`src/rtl/cal_pkg.sv`:
```
// Shared calendar constants, bus-select codes and the BCD display helper.
// Used by the month/year stage and by any downstream display logic.
package cal_pkg;

  localparam int MONTH_MAX = 11;
  localparam int YEAR_MAX  = 99;
  localparam int YEAR_W    = 7;
  localparam int DATE_MAX  = 30;
  localparam int MONTH_W   = 4;

  localparam logic SEL_MONTH = 1'b0;
  localparam logic SEL_YEAR  = 1'b1;

  // Two-digit packed BCD (tens:ones); callers keep the input within 0..99.
  function automatic logic [7:0] bin2bcd(input logic [6:0] v);
    int tens;
    int ones;
    tens = int'(v) / 10;
    ones = int'(v) % 10;
    return {4'(tens), 4'(ones)};
  endfunction

endpackage

```
`src/rtl/month_year_mod_counter.sv`:
```
// Modulo-(MAX+1) counter with clamping load; clear > load > inc, state changes on the edge.
// wrap is combinational (inc at MAX) so a chained counter advances on the same edge.
module mod_counter
  import cal_pkg::*;
#(
  parameter int MAX = 11,
  parameter int W   = 4
) (
  input  logic         clk,
  input  logic         clear,
  input  logic         load,
  input  logic [W-1:0] load_val,
  input  logic         inc,
  output logic [W-1:0] count,
  output logic         wrap
);

  localparam logic [W-1:0] MAX_V = W'(MAX);

  logic [W-1:0] load_clamped;

  assign load_clamped = (load_val > MAX_V) ? MAX_V : load_val;
  assign wrap         = inc && (count == MAX_V);

  always_ff @(posedge clk) begin
    if (clear) begin
      count <= '0;
    end else if (load) begin
      count <= load_clamped;
    end else if (inc) begin
      count <= wrap ? '0 : count + W'(1);
    end
  end

endmodule

```
`src/rtl/month_year.sv`:
```
// Month/year calendar stage fed by the date counter's rollover pulse; drives an enable-gated databus.
// Optional BCD display outputs under MONTH_YEAR_BCD_OUT_EN (registered, one cycle behind month/year).
module month_year #(
  parameter int MONTH_MAX = cal_pkg::MONTH_MAX,
  parameter int YEAR_MAX  = cal_pkg::YEAR_MAX,
  parameter int YEAR_W    = cal_pkg::YEAR_W
) (
  input  logic              clk,
  input  logic              clear,
  input  logic              load,
  input  logic              load_sel,
  input  logic [YEAR_W-1:0] data,
  input  logic              day_wrap,
  input  logic              enable,
  input  logic              bus_sel,
  output logic [3:0]        month,
  output logic [YEAR_W-1:0] year,
  output logic              year_wrap,
  output logic [YEAR_W-1:0] databus
`ifdef MONTH_YEAR_BCD_OUT_EN
  ,
  output logic [7:0]        month_bcd,
  output logic [7:0]        year_bcd
`endif
);

  import cal_pkg::*;

  logic month_load;
  logic year_load;
  logic month_inc;
  logic month_wrap;
  logic year_wrap_next;

  assign month_load = load && (load_sel == SEL_MONTH);
  assign year_load  = load && (load_sel == SEL_YEAR);
  // A load cycle swallows day_wrap completely, including any carry into the year.
  assign month_inc  = day_wrap && !load;

  mod_counter #(
    .MAX (MONTH_MAX),
    .W   (4)
  ) u_month (
    .clk      (clk),
    .clear    (clear),
    .load     (month_load),
    .load_val (data[3:0]),
    .inc      (month_inc),
    .count    (month),
    .wrap     (month_wrap)
  );

  mod_counter #(
    .MAX (YEAR_MAX),
    .W   (YEAR_W)
  ) u_year (
    .clk      (clk),
    .clear    (clear),
    .load     (year_load),
    .load_val (data),
    .inc      (month_wrap),
    .count    (year),
    .wrap     (year_wrap_next)
  );

  always_ff @(posedge clk) begin
    if (clear) begin
      year_wrap <= 1'b0;
    end else begin
      year_wrap <= year_wrap_next;
    end
  end

  always_comb begin
    databus = '0;
    if (enable) begin
      if (bus_sel == SEL_YEAR) begin
        databus = year;
      end else begin
        databus = YEAR_W'(month);
      end
    end
  end

`ifdef MONTH_YEAR_BCD_OUT_EN
  // Months are shown 1-based (01..12); years as stored (00..99).
  always_ff @(posedge clk) begin
    if (clear) begin
      month_bcd <= 8'h00;
      year_bcd  <= 8'h00;
    end else begin
      month_bcd <= bin2bcd({3'b000, month} + 7'd1);
      year_bcd  <= bin2bcd(7'(year));
    end
  end
`endif

endmodule
```
`config.mk`:
```
export PLATFORM = asap7
export DESIGN_NAME = month_year
export DESIGN_NICKNAME = d
export VERILOG_FILES = /design/src/rtl/cal_pkg.sv /design/src/rtl/month_year_mod_counter.sv /design/src/rtl/month_year.sv
export SDC_FILE = /design/constraint.sdc
export NUM_CORES = 1
export LEC_CHECK = 0
export ABC_AREA = 1
export BUFFER_PORTS_ARGS = -buffer_cell BUFx2_ASAP7_75t_R
export CAP_MARGIN = 20
export CORE_MARGIN = 1.2
export CORE_UTILIZATION = 57
export CORNER = BC
export DETAILED_ROUTE_END_ITERATION = 8
export PLACE_DENSITY = 0.86
export SYNTH_ARGS = -nofsm -noshare
export SYNTH_HDL_FRONTEND = slang
export SYNTH_SLANG_ARGS = --single-unit
```
`constraint.sdc`:
```
# times in ps, capacitances in fF
create_clock -name clk -period 310 [get_ports clk]
set_clock_uncertainty 15 [all_clocks]
set_input_delay 15.5 -clock clk [delete_from_list [all_inputs] [get_ports clk]]
set_output_delay 15.5 -clock clk [all_outputs]
set_load 5 [all_outputs]
```
==> results of run 1 <==
-- final cells by class --
type	instances	area, um^2	area share
tap	36	1.050	0.05217
sequential	12	3.499	0.1739
clock buffer	4	0.3353	0.01667
timing repair buffer	45	3.281	0.1630
multi-input combinational	103	10.86	0.5399
inverter	23	1.094	0.05435
-- cells by family after synthesis --
family | after synthesis | synth area share
buffers and inverters | 26 | 0.08796
AO/OA/AOI/OAI | 36 | 0.2528
AND/OR/NAND/NOR | 64 | 0.4065
flip-flops | 12 | 0.2222
XOR/XNOR | 3 | 0.03056
-- worst max-delay path by stage --
stage                 endpoint  slack [ps]  cells past startpoint
6_report       u_year.count[5]         131                      6
5_1_grt        u_year.count[5]         124                      6
4_1_cts        u_year.count[5]         132                      6
3_5_place_dp   u_year.count[5]         131                      6
3_3_place_gp   u_year.count[5]         135                      6
2_1_floorplan  u_year.count[5]         139                      6
-- metrics by stage --
stage	worst slack [ps]	hold WS, ps	cell area [um^2]	util	total power, mW
floorplan	139.0	4.977	15.75	-	0.1139
finish	130.7	0.6374	20.12	0.7986	0.1722
global placement	135.2	20.57	18.84	0.7477	0.1265
global route	124.0	0.8242	20.12	0.7986	0.1771
CTS	131.6	0.06708	20.12	0.7986	0.1718
detailed placement	131.4	21.58	18.84	0.7477	0.1274
-- critical path, stage by stage, from the launching register on --
cell	delay, ps
DFFHQNx1	53
NOR2x2	22
NAND2x1	21
NOR2x1	15
XOR2x2	27
NAND2x1	7
AOI21x1	9
-- what timing repair did --
item                                   in CTS  in global routing
hold buffers                               13                  0
endpoints found under the hold margin       9                  0
setup buffers                               0                  0
-- metal layers --
metal	share of wire	routed length, um
M2	0.39	138
M3	0.48	171
M4	0.098	35
M5	0.031	11
M6	0	0
M7	0	0
-- state kept, by name, summed over array words and instances, names as in the netlist --
name,cells
year_wrap,1
u_year.count,7
u_month.count,4
-- cell usage in the layout (no fill, tap or decap), drive strengths merged --
cell	instances
AND2	4
AO21	8
OAI21	5
OA211	4
BUF	49
NOR3	3
OR5	1
AOI21	14
AND4	1
AOI22	2
INV	23
NAND3	1
XOR2	3
OA21	3
NAND2	28
DFFHQN	12
AND3	9
NOR2	17
-- power by group through the flow --
| stage | registers [mW] | logic (mW) | clock network (mW) |
|---|---|---|---|
| floorplan | 0.0697 | 0.0443 | 0 |
| global placement | 0.0701 | 0.0564 | 0 |
| detailed placement | 0.0702 | 0.0572 | 0 |
| CTS | 0.0681 | 0.0607 | 0.0430 |
| global route | 0.0684 | 0.0634 | 0.0453 |
| finish | 0.0681 | 0.0608 | 0.0434 |
==> reports/results.tsv, run 1 <==
stage	metric	value	unit
route	ant_nets	0	
clock_network	cts_resized	0	
min_path	whs_path_depth	5	
logic_synthesis	syn_area	15.75	um^2
logic_synthesis	avgSynthCellArea	0.1117	um^2
power_and_ir_drop	clkPwrFrac	0.252	
floorplan	design.die.area	58.60	um^2
power_and_ir_drop	p_sw	0.06434	mW
sta	fin_crit	179.3	ps
critical_path	endpoint_kind	register	
global_routing	grt_start_max_net_pins	12	
clock_network	clockBufferDepth	2	
sta	drv_slew	0	
global_routing	grt_pass1_vias	1321	
min_path	hold_end	u_year.count[0]	
clock_network	cts-root-buf	BUFx2	
logic_synthesis	synth_cell_type_count	24	
route	vias	1368	
critical_path	setup.worst_path.start	u_year.count[1]	
placed_design	gp_congestion	0.5063	
clock_network	clkTransAtPathRegs	18	ps
logic_synthesis	synth_cells	141	
power_and_ir_drop	switching_share	0.3736	
placed_design	io_buffers	32	
logic_synthesis	synthFlopType	DFFHQNx1	
min_path	hp-class	input pin to register	
logic_synthesis	yosysTopAreaCellShare	0.2222	
final_layout	n_antenna_cell	0	
global_routing	m3_usage	0.1583	
power_and_ir_drop	vdd_ir_drop_max	3.838	mV
floorplan	fp-row-count	18	
floorplan	io_pins	33	
sta	fmaxAchievable	5.578	GHz
sta	worst_slew_margin_rel	0.8438	
global_routing	grt_util_m2	0.1772	
run_status	status	finished, final reports clean	
power_and_ir_drop	power_frac_seq	0.395	
clock_network	cts_tree	done	
clock_network	cts_sinks	12	
clock_network	clock_latency	32	ps
logic_synthesis	syn-num-nets	155	
sta	period_share	0.5783	
sta	timing_worst_slew_pin_value	49.98	ps
final_layout	final_nets	202	
logic_synthesis	synth-seq-cells	12	
critical_path	r2r_end	u_year.count[5]	
critical_path	critical_path_class	register to register	
global_routing	grt_pass1_wl	600	um
critical_path	reg2reg_from	u_year.count[1]	
route	drc	0	
final_layout	drive_gt1_frac	0.3957	
power_and_ir_drop	power_density	8559	nW/um^2
min_path	hp-start	data[0]	
global_routing	groute.usage.overall	0.07988	
power_and_ir_drop	internal-power	0.1079	mW
route	firstDrtPassIters	2	
floorplan	die_h	7.655	um
power_and_ir_drop	leakagePower	12.01	nW
sta	setup_viol	0	
route	drt_iter0_drc	12	
sta	hold_viol	0	
logic_synthesis	yosys-top-cells-area	DFFHQNx1 22%, NAND2x1 14%, AOI21x1 10%, NOR2x1 6.7%, INVx1 5.3%	
global_routing	grt-ovfl-total	0	
critical_path	worstPathRequired	318	ps
critical_path	cp-start-kind	register	
power_and_ir_drop	power_frac_comb	0.353	
logic_synthesis	seq_area_frac_synth	0.2222	
critical_path	reg2regPathDepth	6	
floorplan	fp.coreArea	25.19	um^2
sta	tns	0	ps
global_routing	busiest_layer	M2	
placed_design	dpl.cell_count	206	
final_layout	synthToLayoutAreaGrowth	27.78	%
sta	rsz0062_at_grt	false	
final_layout	nFillCells	154	
logic_synthesis	yosysTopAreaCell	DFFHQNx1	
critical_path	critPathMaxFanout	6	
floorplan	start_util	0.6250	
global_routing	m4_usage	0.02682	
logic_synthesis	synth_warnings	1	
route	wirelength	356	um
clock_network	cts_made_buffers	3	
final_layout	stdcell_count	223	
logic_synthesis	async_flop_share	0	
clock_network	h-tree-depth	1	
route	vias_per_cell	6.135	
floorplan	die_width	7.655	um
critical_path	cp.arrival	187	ps
route	routedWlPerCell	1.596	um
critical_path	r2r_slack	131	ps
logic_synthesis	netlist_top_cells_count	26 x NAND2x1, 19 x INVx1, 14 x AOI21x1	
placed_design	hpwl	289.2	um
logic_synthesis	synth_most_common_cell	NAND2x1	
flow_run	maxCapViolCount	0	
Power figures use the tool's default switching activity.
==> run 2: changes to the inputs <==
CORE_ASPECT_RATIO = 0.5   (was unset)
CORE_UTILIZATION = 48   (was 57)
PLACE_DENSITY = 0.77   (was 0.86)
clock period = 160 ps   (was 310 ps; I/O delays follow)
==> reports/results.tsv, run 2 (same netlist as run 1, synthesis figures left out) <==
stage	metric	value	unit	change
global_routing	groute.usage.overall	0.07501		was 0.07988
route	routedWlPerCell	1.625	um	was 1.596 um
clock_network	cts_tree	done		unchanged
route	vias	1594		was 1368
sta	rsz0062_at_grt	true		was false
power_and_ir_drop	power_density	15590	nW/um^2	was 8559 nW/um^2
route	drc	0		unchanged
critical_path	cp_common_cell	NOR2x2		was NAND2x1
clock_network	clkTransAtPathRegs	20	ps	was 18 ps
floorplan	die_h	6.450	um	was 7.655 um
floorplan	fp-row-count	14		was 18
final_layout	n_antenna_cell	0		unchanged
critical_path	r2r_slack	-5	ps	was 131 ps
critical_path	reg2reg_from	u_month.count[0]		was u_year.count[1]
final_layout	stdcell_area	23.72	um^2	was 20.12 um^2
final_layout	synthToLayoutAreaGrowth	50.65	%	was 27.78%
critical_path	critPathCapture	u_year.count[1]		was u_year.count[5]
sta	fmaxAchievable	6.047	GHz	was 5.578 GHz
final_layout	final_cell_mix	50 x BUFx2, 28 x BUFx3, 24 x NAND2x1, 15 x INVx1, 14 x AOI21x1		was 48 x BUFx2, 26 x NAND2x1, 19 x INVx1, 14 x AOI21x1
final_layout	largest_register	u_year.count		unchanged
floorplan	die_width	10.50	um	was 7.655 um
clock_network	cts_sinks	12		unchanged
sta	fin_ws	-5.365	ps	was 130.7 ps
route	ant_nets	0		unchanged
route	dr_wl_m4	53	um	was 35 um
final_layout	final_nets	238		was 202
placed_design	placed_area	20.28	um^2	was 18.84 um^2
power_and_ir_drop	vdd_ir_drop_max	4.364	mV	was 3.838 mV
critical_path	reg2regPathDepth	7		was 6
final_layout	stdcell_count	251		was 223
critical_path	r2r_end	u_year.count[1]		was u_year.count[5]
critical_path	cp_slowest_stage_delay	46	ps	was 53 ps
global_routing	grt-ovfl-total	0		unchanged
global_routing	m3_usage	0.1422		was 0.1583
critical_path	cpMaxStageDelayCell	DFFHQNx2		was DFFHQNx1
floorplan	design.die.area	67.73	um^2	was 58.60 um^2
power_and_ir_drop	leakagePower	16.59	nW	was 12.01 nW
sta	setup_viol	10		was 0
floorplan	fp.coreArea	30.41	um^2	was 25.19 um^2
sta	tns	-29.37	ps	was 0 ps
min_path	hp-start	load		was data[0]
sta	drv_slew	0		unchanged
global_routing	grt_pass1_vias	1468		was 1321
placed_design	io_buffers	32		unchanged
placed_design	gp_congestion	0.5518		was 0.5063
run_status	status	finished, violations left		was finished, final reports clean
sta	period_share	1.034		was 0.5783
global_routing	grt_util_m2	0.1689		was 0.1772
global_routing	m4_usage	0.02200		was 0.02682
sta	worst_slew_margin_rel	0.8494		was 0.8438
placed_design	dpl.cell_count	214		was 206
clock_network	cts-root-buf	BUFx2		unchanged
run_status	violations	negative setup slack		
sta	hold_viol	0		unchanged
final_layout	drive_gt1_frac	0.5471		was 0.3957
route	drt_iter0_drc	10		was 12
final_layout	nFillCells	142		was 154
clock_network	h-tree-depth	1		unchanged
final_layout	final_common_cell	BUFx2		unchanged
critical_path	worstPathRequired	169	ps	was 318 ps
sta	timing_worst_slew_pin_value	48.19	ps	was 49.98 ps
final_layout	reg_top3	u_year.count x7, u_month.count x4, year_wrap x1		unchanged
critical_path	path_delay_family	simple AND/OR/NAND/NOR gates		unchanged
critical_path	endpoint_kind	register		unchanged
global_routing	busiest_layer	M2		unchanged
critical_path	crit_buf_inv	1		was 0
global_routing	grt_pass1_wl	658	um	was 600 um
route	dr_wl_m3	184	um	was 171 um
clock_network	cts_made_buffers	3		unchanged
placed_design	pre_cts_ws	-0.1467	ps	was 131.4 ps
final_layout	largest_reg_flops	7		unchanged
critical_path	cp-start-kind	register		unchanged
floorplan	io_pins	33		unchanged
sta	fin_crit	165.4	ps	was 179.3 ps
route	wirelength	408	um	was 356 um
critical_path	critPathMaxFanout	8		was 6
critical_path	cp.arrival	175	ps	was 187 ps
global_routing	grt_start_max_net_pins	12		unchanged
route	vias_per_cell	6.351		was 6.135
route	firstDrtPassIters	4		was 2
critical_path	path_cells	BUFx6f -> NOR2x2 -> NAND2x2 -> NOR2x2 -> NOR2x2 -> OA21x2 -> NOR2x2		was NOR2x2 -> NAND2x1 -> NOR2x1 -> XOR2x2 -> NAND2x1 -> AOI21x1
critical_path	critical_path_class	register to register		unchanged
clock_network	clock_latency	32	ps	about the same
clock_network	clockBufferDepth	2		unchanged
placed_design	hpwl	294.5	um	was 289.2 um
floorplan	start_util	0.5177		was 0.6250
critical_path	path_depth	7		was 6
route	m2_length	143	um	was 138 um
power_and_ir_drop	power	0.3698	mW	was 0.1722 mW
critical_path	setup.worst_path.start	u_month.count[0]		was u_year.count[1]
flow_run	maxCapViolCount	0		unchanged
min_path	hp-class	input pin to register		unchanged
-- run 2: cell count changes in the layout (fill, tap and decap cells not counted), moves of 4 or more --
cell,change
BUFx3,+28
INVx2,+4
BUFx6f,+5
INVx1,-4
-- run 2: layout make-up --
class | instances | area (um^2) | share of cell area
Inverter | 23 | 1.152 | 0.04856
Clock buffer | 4 | 0.3353 | 0.01414
Tap cell | 28 | 0.8165 | 0.03442
Multi-Input combinational cell | 103 | 11.15 | 0.4702
Timing Repair Buffer | 81 | 6.721 | 0.2833
Sequential cell | 12 | 3.543 | 0.1494
-- run 2: layer usage --
| layer | vias to the layer above | share of wire |
|---|---|---|
| M1 | 620 | - |
| M2 | 807 | 0.35 |
| M3 | 131 | 0.45 |
| M4 | 36 | 0.13 |
| M5 | 0 | 0.066 |
| M6 | 0 | 0 |
| M7 | - | 0 |
-- run 2: power breakdown --
group | leakage, nW | switching (mW) | internal [mW] | total, mW
clock network | 0.217 | 0.0447 | 0.0403 | 0.0850
registers | 2.08 | 0.00583 | 0.122 | 0.128
logic | 14.3 | 0.0848 | 0.0723 | 0.157
total | 16.6 | 0.135 | 0.234 | 0.370
-- run 2: how the worst min path moves through the flow --
| stage | endpoint | slack [ps] | depth (start not counted) |
|---|---|---|---|
| floorplan | u_month.count[3] | -3 | 2 |
| finish | u_month.count[3] | 1 | 5 |
| detailed placement | u_month.count[3] | 14 | 2 |
| global route | u_month.count[3] | 3 | 5 |
| CTS | u_month.count[3] | 1 | 5 |
| global placement | u_year.count[6] | 14 | 2 |
-- run 2: timing repair --
action | 4_1_cts | 5_1_grt
setup endpoints to repair | 6 | 15
gates resized for setup | 11 | 7
endpoints found under the hold margin | 11 | 0
pin swaps | 1 | 5
hold buffers | 20 | 0
setup buffers | 8 | 5
cloned | 0 | 0
-- run 2: per-stage QoR --
step / hold WS [ps] / utilization
finish: 1.201 / 0.7800
global route: 3.102 / 0.7800
CTS: 1.358 / 0.7565
detailed placement: 14.39 / 0.6668
global placement: 14.19 / 0.6668
floorplan: -2.523 / -
-- run 2: tightest hold or removal path, stage by stage --
cell and delay, ps:
BUFx2 19, NOR2x2 10, NAND2x1 9, AOI22x1 8, AOI21x1 7
==> run 3: changes to the inputs <==
--- a/config.mk
+++ b/config.mk
@@ -10,5 +10,5 @@
 export CAP_MARGIN = 20
 export CORE_ASPECT_RATIO = 0.5
-export CORE_MARGIN = 1.2
+export CORE_MARGIN = 2
 export CORE_UTILIZATION = 48
 export CORNER = BC
==> constraint.sdc (replaced) <==
# times in ps, capacitances in fF
create_clock -name clk -period 160 [get_ports clk]
set_clock_uncertainty 15 [all_clocks]
set_input_delay 32 -clock clk [delete_from_list [all_inputs] [get_ports clk]]
set_output_delay 32 -clock clk [all_outputs]
set_load 5 [all_outputs]
==> reports/results.tsv, run 3 (same netlist as run 1, synthesis figures left out) <==
stage	metric	value	unit	change
floorplan	die_width	12.10	um	was 10.50 um
route	firstDrtPassIters	2		was 4
global_routing	grt-ovfl-total	0		unchanged
power_and_ir_drop	vdd_ir_drop_max	4.179	mV	was 4.364 mV
critical_path	path_cells	BUFx3 -> NAND2x1 -> OA211x2 -> BUFx6f		was BUFx6f -> NOR2x2 -> NAND2x2 -> NOR2x2 -> NOR2x2 -> OA21x2 -> NOR2x2
route	vias	1671		was 1594
power_and_ir_drop	power_density	15400	nW/um^2	was 15590 nW/um^2
global_routing	grt_pass1_wl	746	um	was 658 um
final_layout	final_common_cell	BUFx3		was BUFx2
final_layout	synthToLayoutAreaGrowth	66.86	%	was 50.65%
flow_run	maxCapViolCount	0		unchanged
global_routing	groute.usage.overall	0.05888		was 0.07501
run_status	status	finished, violations left		unchanged
final_layout	stdcell_count	258		was 251
critical_path	cp-start-kind	register		unchanged
critical_path	cp_slowest_stage_delay	43	ps	was 46 ps
sta	timing.hold.ws	1.017	ps	was 1.201 ps
final_layout	drive_gt1_frac	0.5913		was 0.5471
clock_network	clock_latency	32	ps	about the same
clock_network	clkTransAtPathRegs	19	ps	was 20 ps
final_layout	largest_register	u_year.count		unchanged
critical_path	critPathMaxFanout	2		was 8
critical_path	r2r_slack	-11	ps	was -5 ps
route	vias_per_cell	6.477		was 6.351
clock_network	cts_sinks	12		unchanged
floorplan	io_pins	33		unchanged
global_routing	grt_pass1_vias	1514		was 1468
clock_network	cts_tree	done		unchanged
sta	rsz0062_at_grt	true		unchanged
clock_network	clockBufferDepth	2		unchanged
final_layout	n_antenna_cell	0		unchanged
route	m2_length	173	um	was 143 um
sta	setup_viol	25		was 10
sta	tns	-261.2	ps	was -29.37 ps
critical_path	setup.worst_path.start	u_year.count[3]		was u_month.count[0]
critical_path	cpMaxStageDelayCell	DFFHQNx1		was DFFHQNx2
floorplan	fp-row-count	14		unchanged
route	dr_wl_m4	53	um	unchanged
critical_path	critical_path_class	register to output port		was register to register
floorplan	start_util	0.5177		unchanged
placed_design	dpl.cell_count	222		was 214
critical_path	reg2regPathDepth	7		unchanged
clock_network	h-tree-depth	1		unchanged
critical_path	endpoint_kind	output port		was register
critical_path	r2r_end	u_year.count[1]		unchanged
final_layout	reg_top3	u_year.count x7, u_month.count x4, year_wrap x1		unchanged
placed_design	io_buffers	32		unchanged
global_routing	grt_start_max_net_pins	12		unchanged
route	drc	0		unchanged
floorplan	fp.coreArea	30.41	um^2	unchanged
placed_design	hpwl	331	um	was 294.5 um
clock_network	cts_made_buffers	3		unchanged
route	ant_nets	0		unchanged
floorplan	design.die.area	97.41	um^2	was 67.73 um^2
run_status	violations	negative setup slack		unchanged
sta	fmaxAchievable	5.319	GHz	was 6.047 GHz
route	routedWlPerCell	1.981	um	was 1.625 um
critical_path	critPathCapture	databus[3]		was u_year.count[1]
sta	timing_worst_slew_pin_value	54.19	ps	was 48.19 ps
final_layout	nFillCells	131		was 142
sta	period_share	1.175		was 1.034
power_and_ir_drop	leakagePower	20.32	nW	was 16.59 nW
sta	fin_crit	188.0	ps	was 165.4 ps
floorplan	die_h	8.050	um	was 6.450 um
placed_design	pre_cts_ws	-8.819	ps	was -0.1467 ps
critical_path	cp.arrival	141	ps	was 175 ps
sta	drv_slew	0		unchanged
final_layout	largest_reg_flops	7		unchanged
sta	worst_slew_margin_rel	0.8307		was 0.8494
route	drt_iter0_drc	11		was 10
min_path	hp-class	input pin to register		unchanged
placed_design	gp_congestion	0.5824		was 0.5518
route	dr_wl_m3	252	um	was 184 um
critical_path	worstPathRequired	113	ps	was 169 ps
critical_path	reg2reg_from	u_month.count[0]		unchanged
route	wirelength	511	um	was 408 um
sta	fin_ws	-28.01	ps	was -5.365 ps
min_path	hp-start	clear		was load
final_layout	final_cell_mix	50 x BUFx3, 23 x BUFx6f, 22 x NAND2x1, 17 x BUFx2, 14 x AOI21x1		was 50 x BUFx2, 28 x BUFx3, 24 x NAND2x1, 15 x INVx1, 14 x AOI21x1
sta	hold_viol	0		unchanged
final_layout	final_nets	245		was 238
clock_network	cts-root-buf	BUFx2		unchanged
run 3: per-stage QoR:
stage / power [mW] / cell area [um^2] / utilization
2_1_floorplan: 0.2223 / 15.91 / -
3_3_place_gp: 0.2648 / 20.86 / 0.6860
3_5_place_dp: 0.2657 / 20.86 / 0.6860
4_1_cts: 0.3864 / 24.90 / 0.8188
5_1_grt: 0.4131 / 26.27 / 0.8639
6_report: 0.4046 / 26.27 / 0.8639
run 3: worst max-delay path: cells and delay by family, from the launching register on:
kind	cells	cell delay, ps
and+or+nand+nor	1	6
DFF	1	43
AOI/OAI and AO/OA	1	27
buffers and inverters	2	32
run 3: routing by layer:
layer	vias to the layer above	track usage	part of all wire
M7	-	0	0
M6	0	0	0
M5	0	0.02143	0.063
M4	33	0.01815	0.10
M3	130	0.1229	0.49
M2	875	0.1217	0.34
M1	633	-	-
run 3: worst min-delay path by stage:
| stage | to | slack, ps | depth (start not counted) |
|---|---|---|---|
| after global placement | u_month.count[3] | 37 | 2 |
| after floorplan | u_month.count[3] | 21 | 2 |
| after global routing | u_month.count[3] | 2 | 2 |
| after CTS | u_month.count[3] | 1 | 2 |
| after detailed placement | u_month.count[3] | 37 | 2 |
| final | u_month.count[3] | 1 | 2 |
run 3: what timing repair did:
item | 4_1_cts | 5_1_grt
endpoints found under the setup margin | 21 | 27
setup buffers | 23 | 12
hold buffers | 0 | 0
pin swaps | 9 | 13
resized for setup | 65 | 14
run 3: where the power goes:
part           leakage (nW)  internal (mW)  switching [mW]
logic                  18.0         0.0978          0.0958
registers              2.12          0.122         0.00536
clock network         0.217         0.0403          0.0432
total                  20.3          0.260           0.144
run 3: area by class of cell:
type                    instances  area, um^2  area share
clock buffers                   4      0.3353     0.01276
inverters                      23       1.298     0.04939
multi-input cells             103       11.40      0.4340
flip-flops and latches         12       3.558      0.1354
well taps                      28      0.8165     0.03108
repair buffers                 88       8.865      0.3374
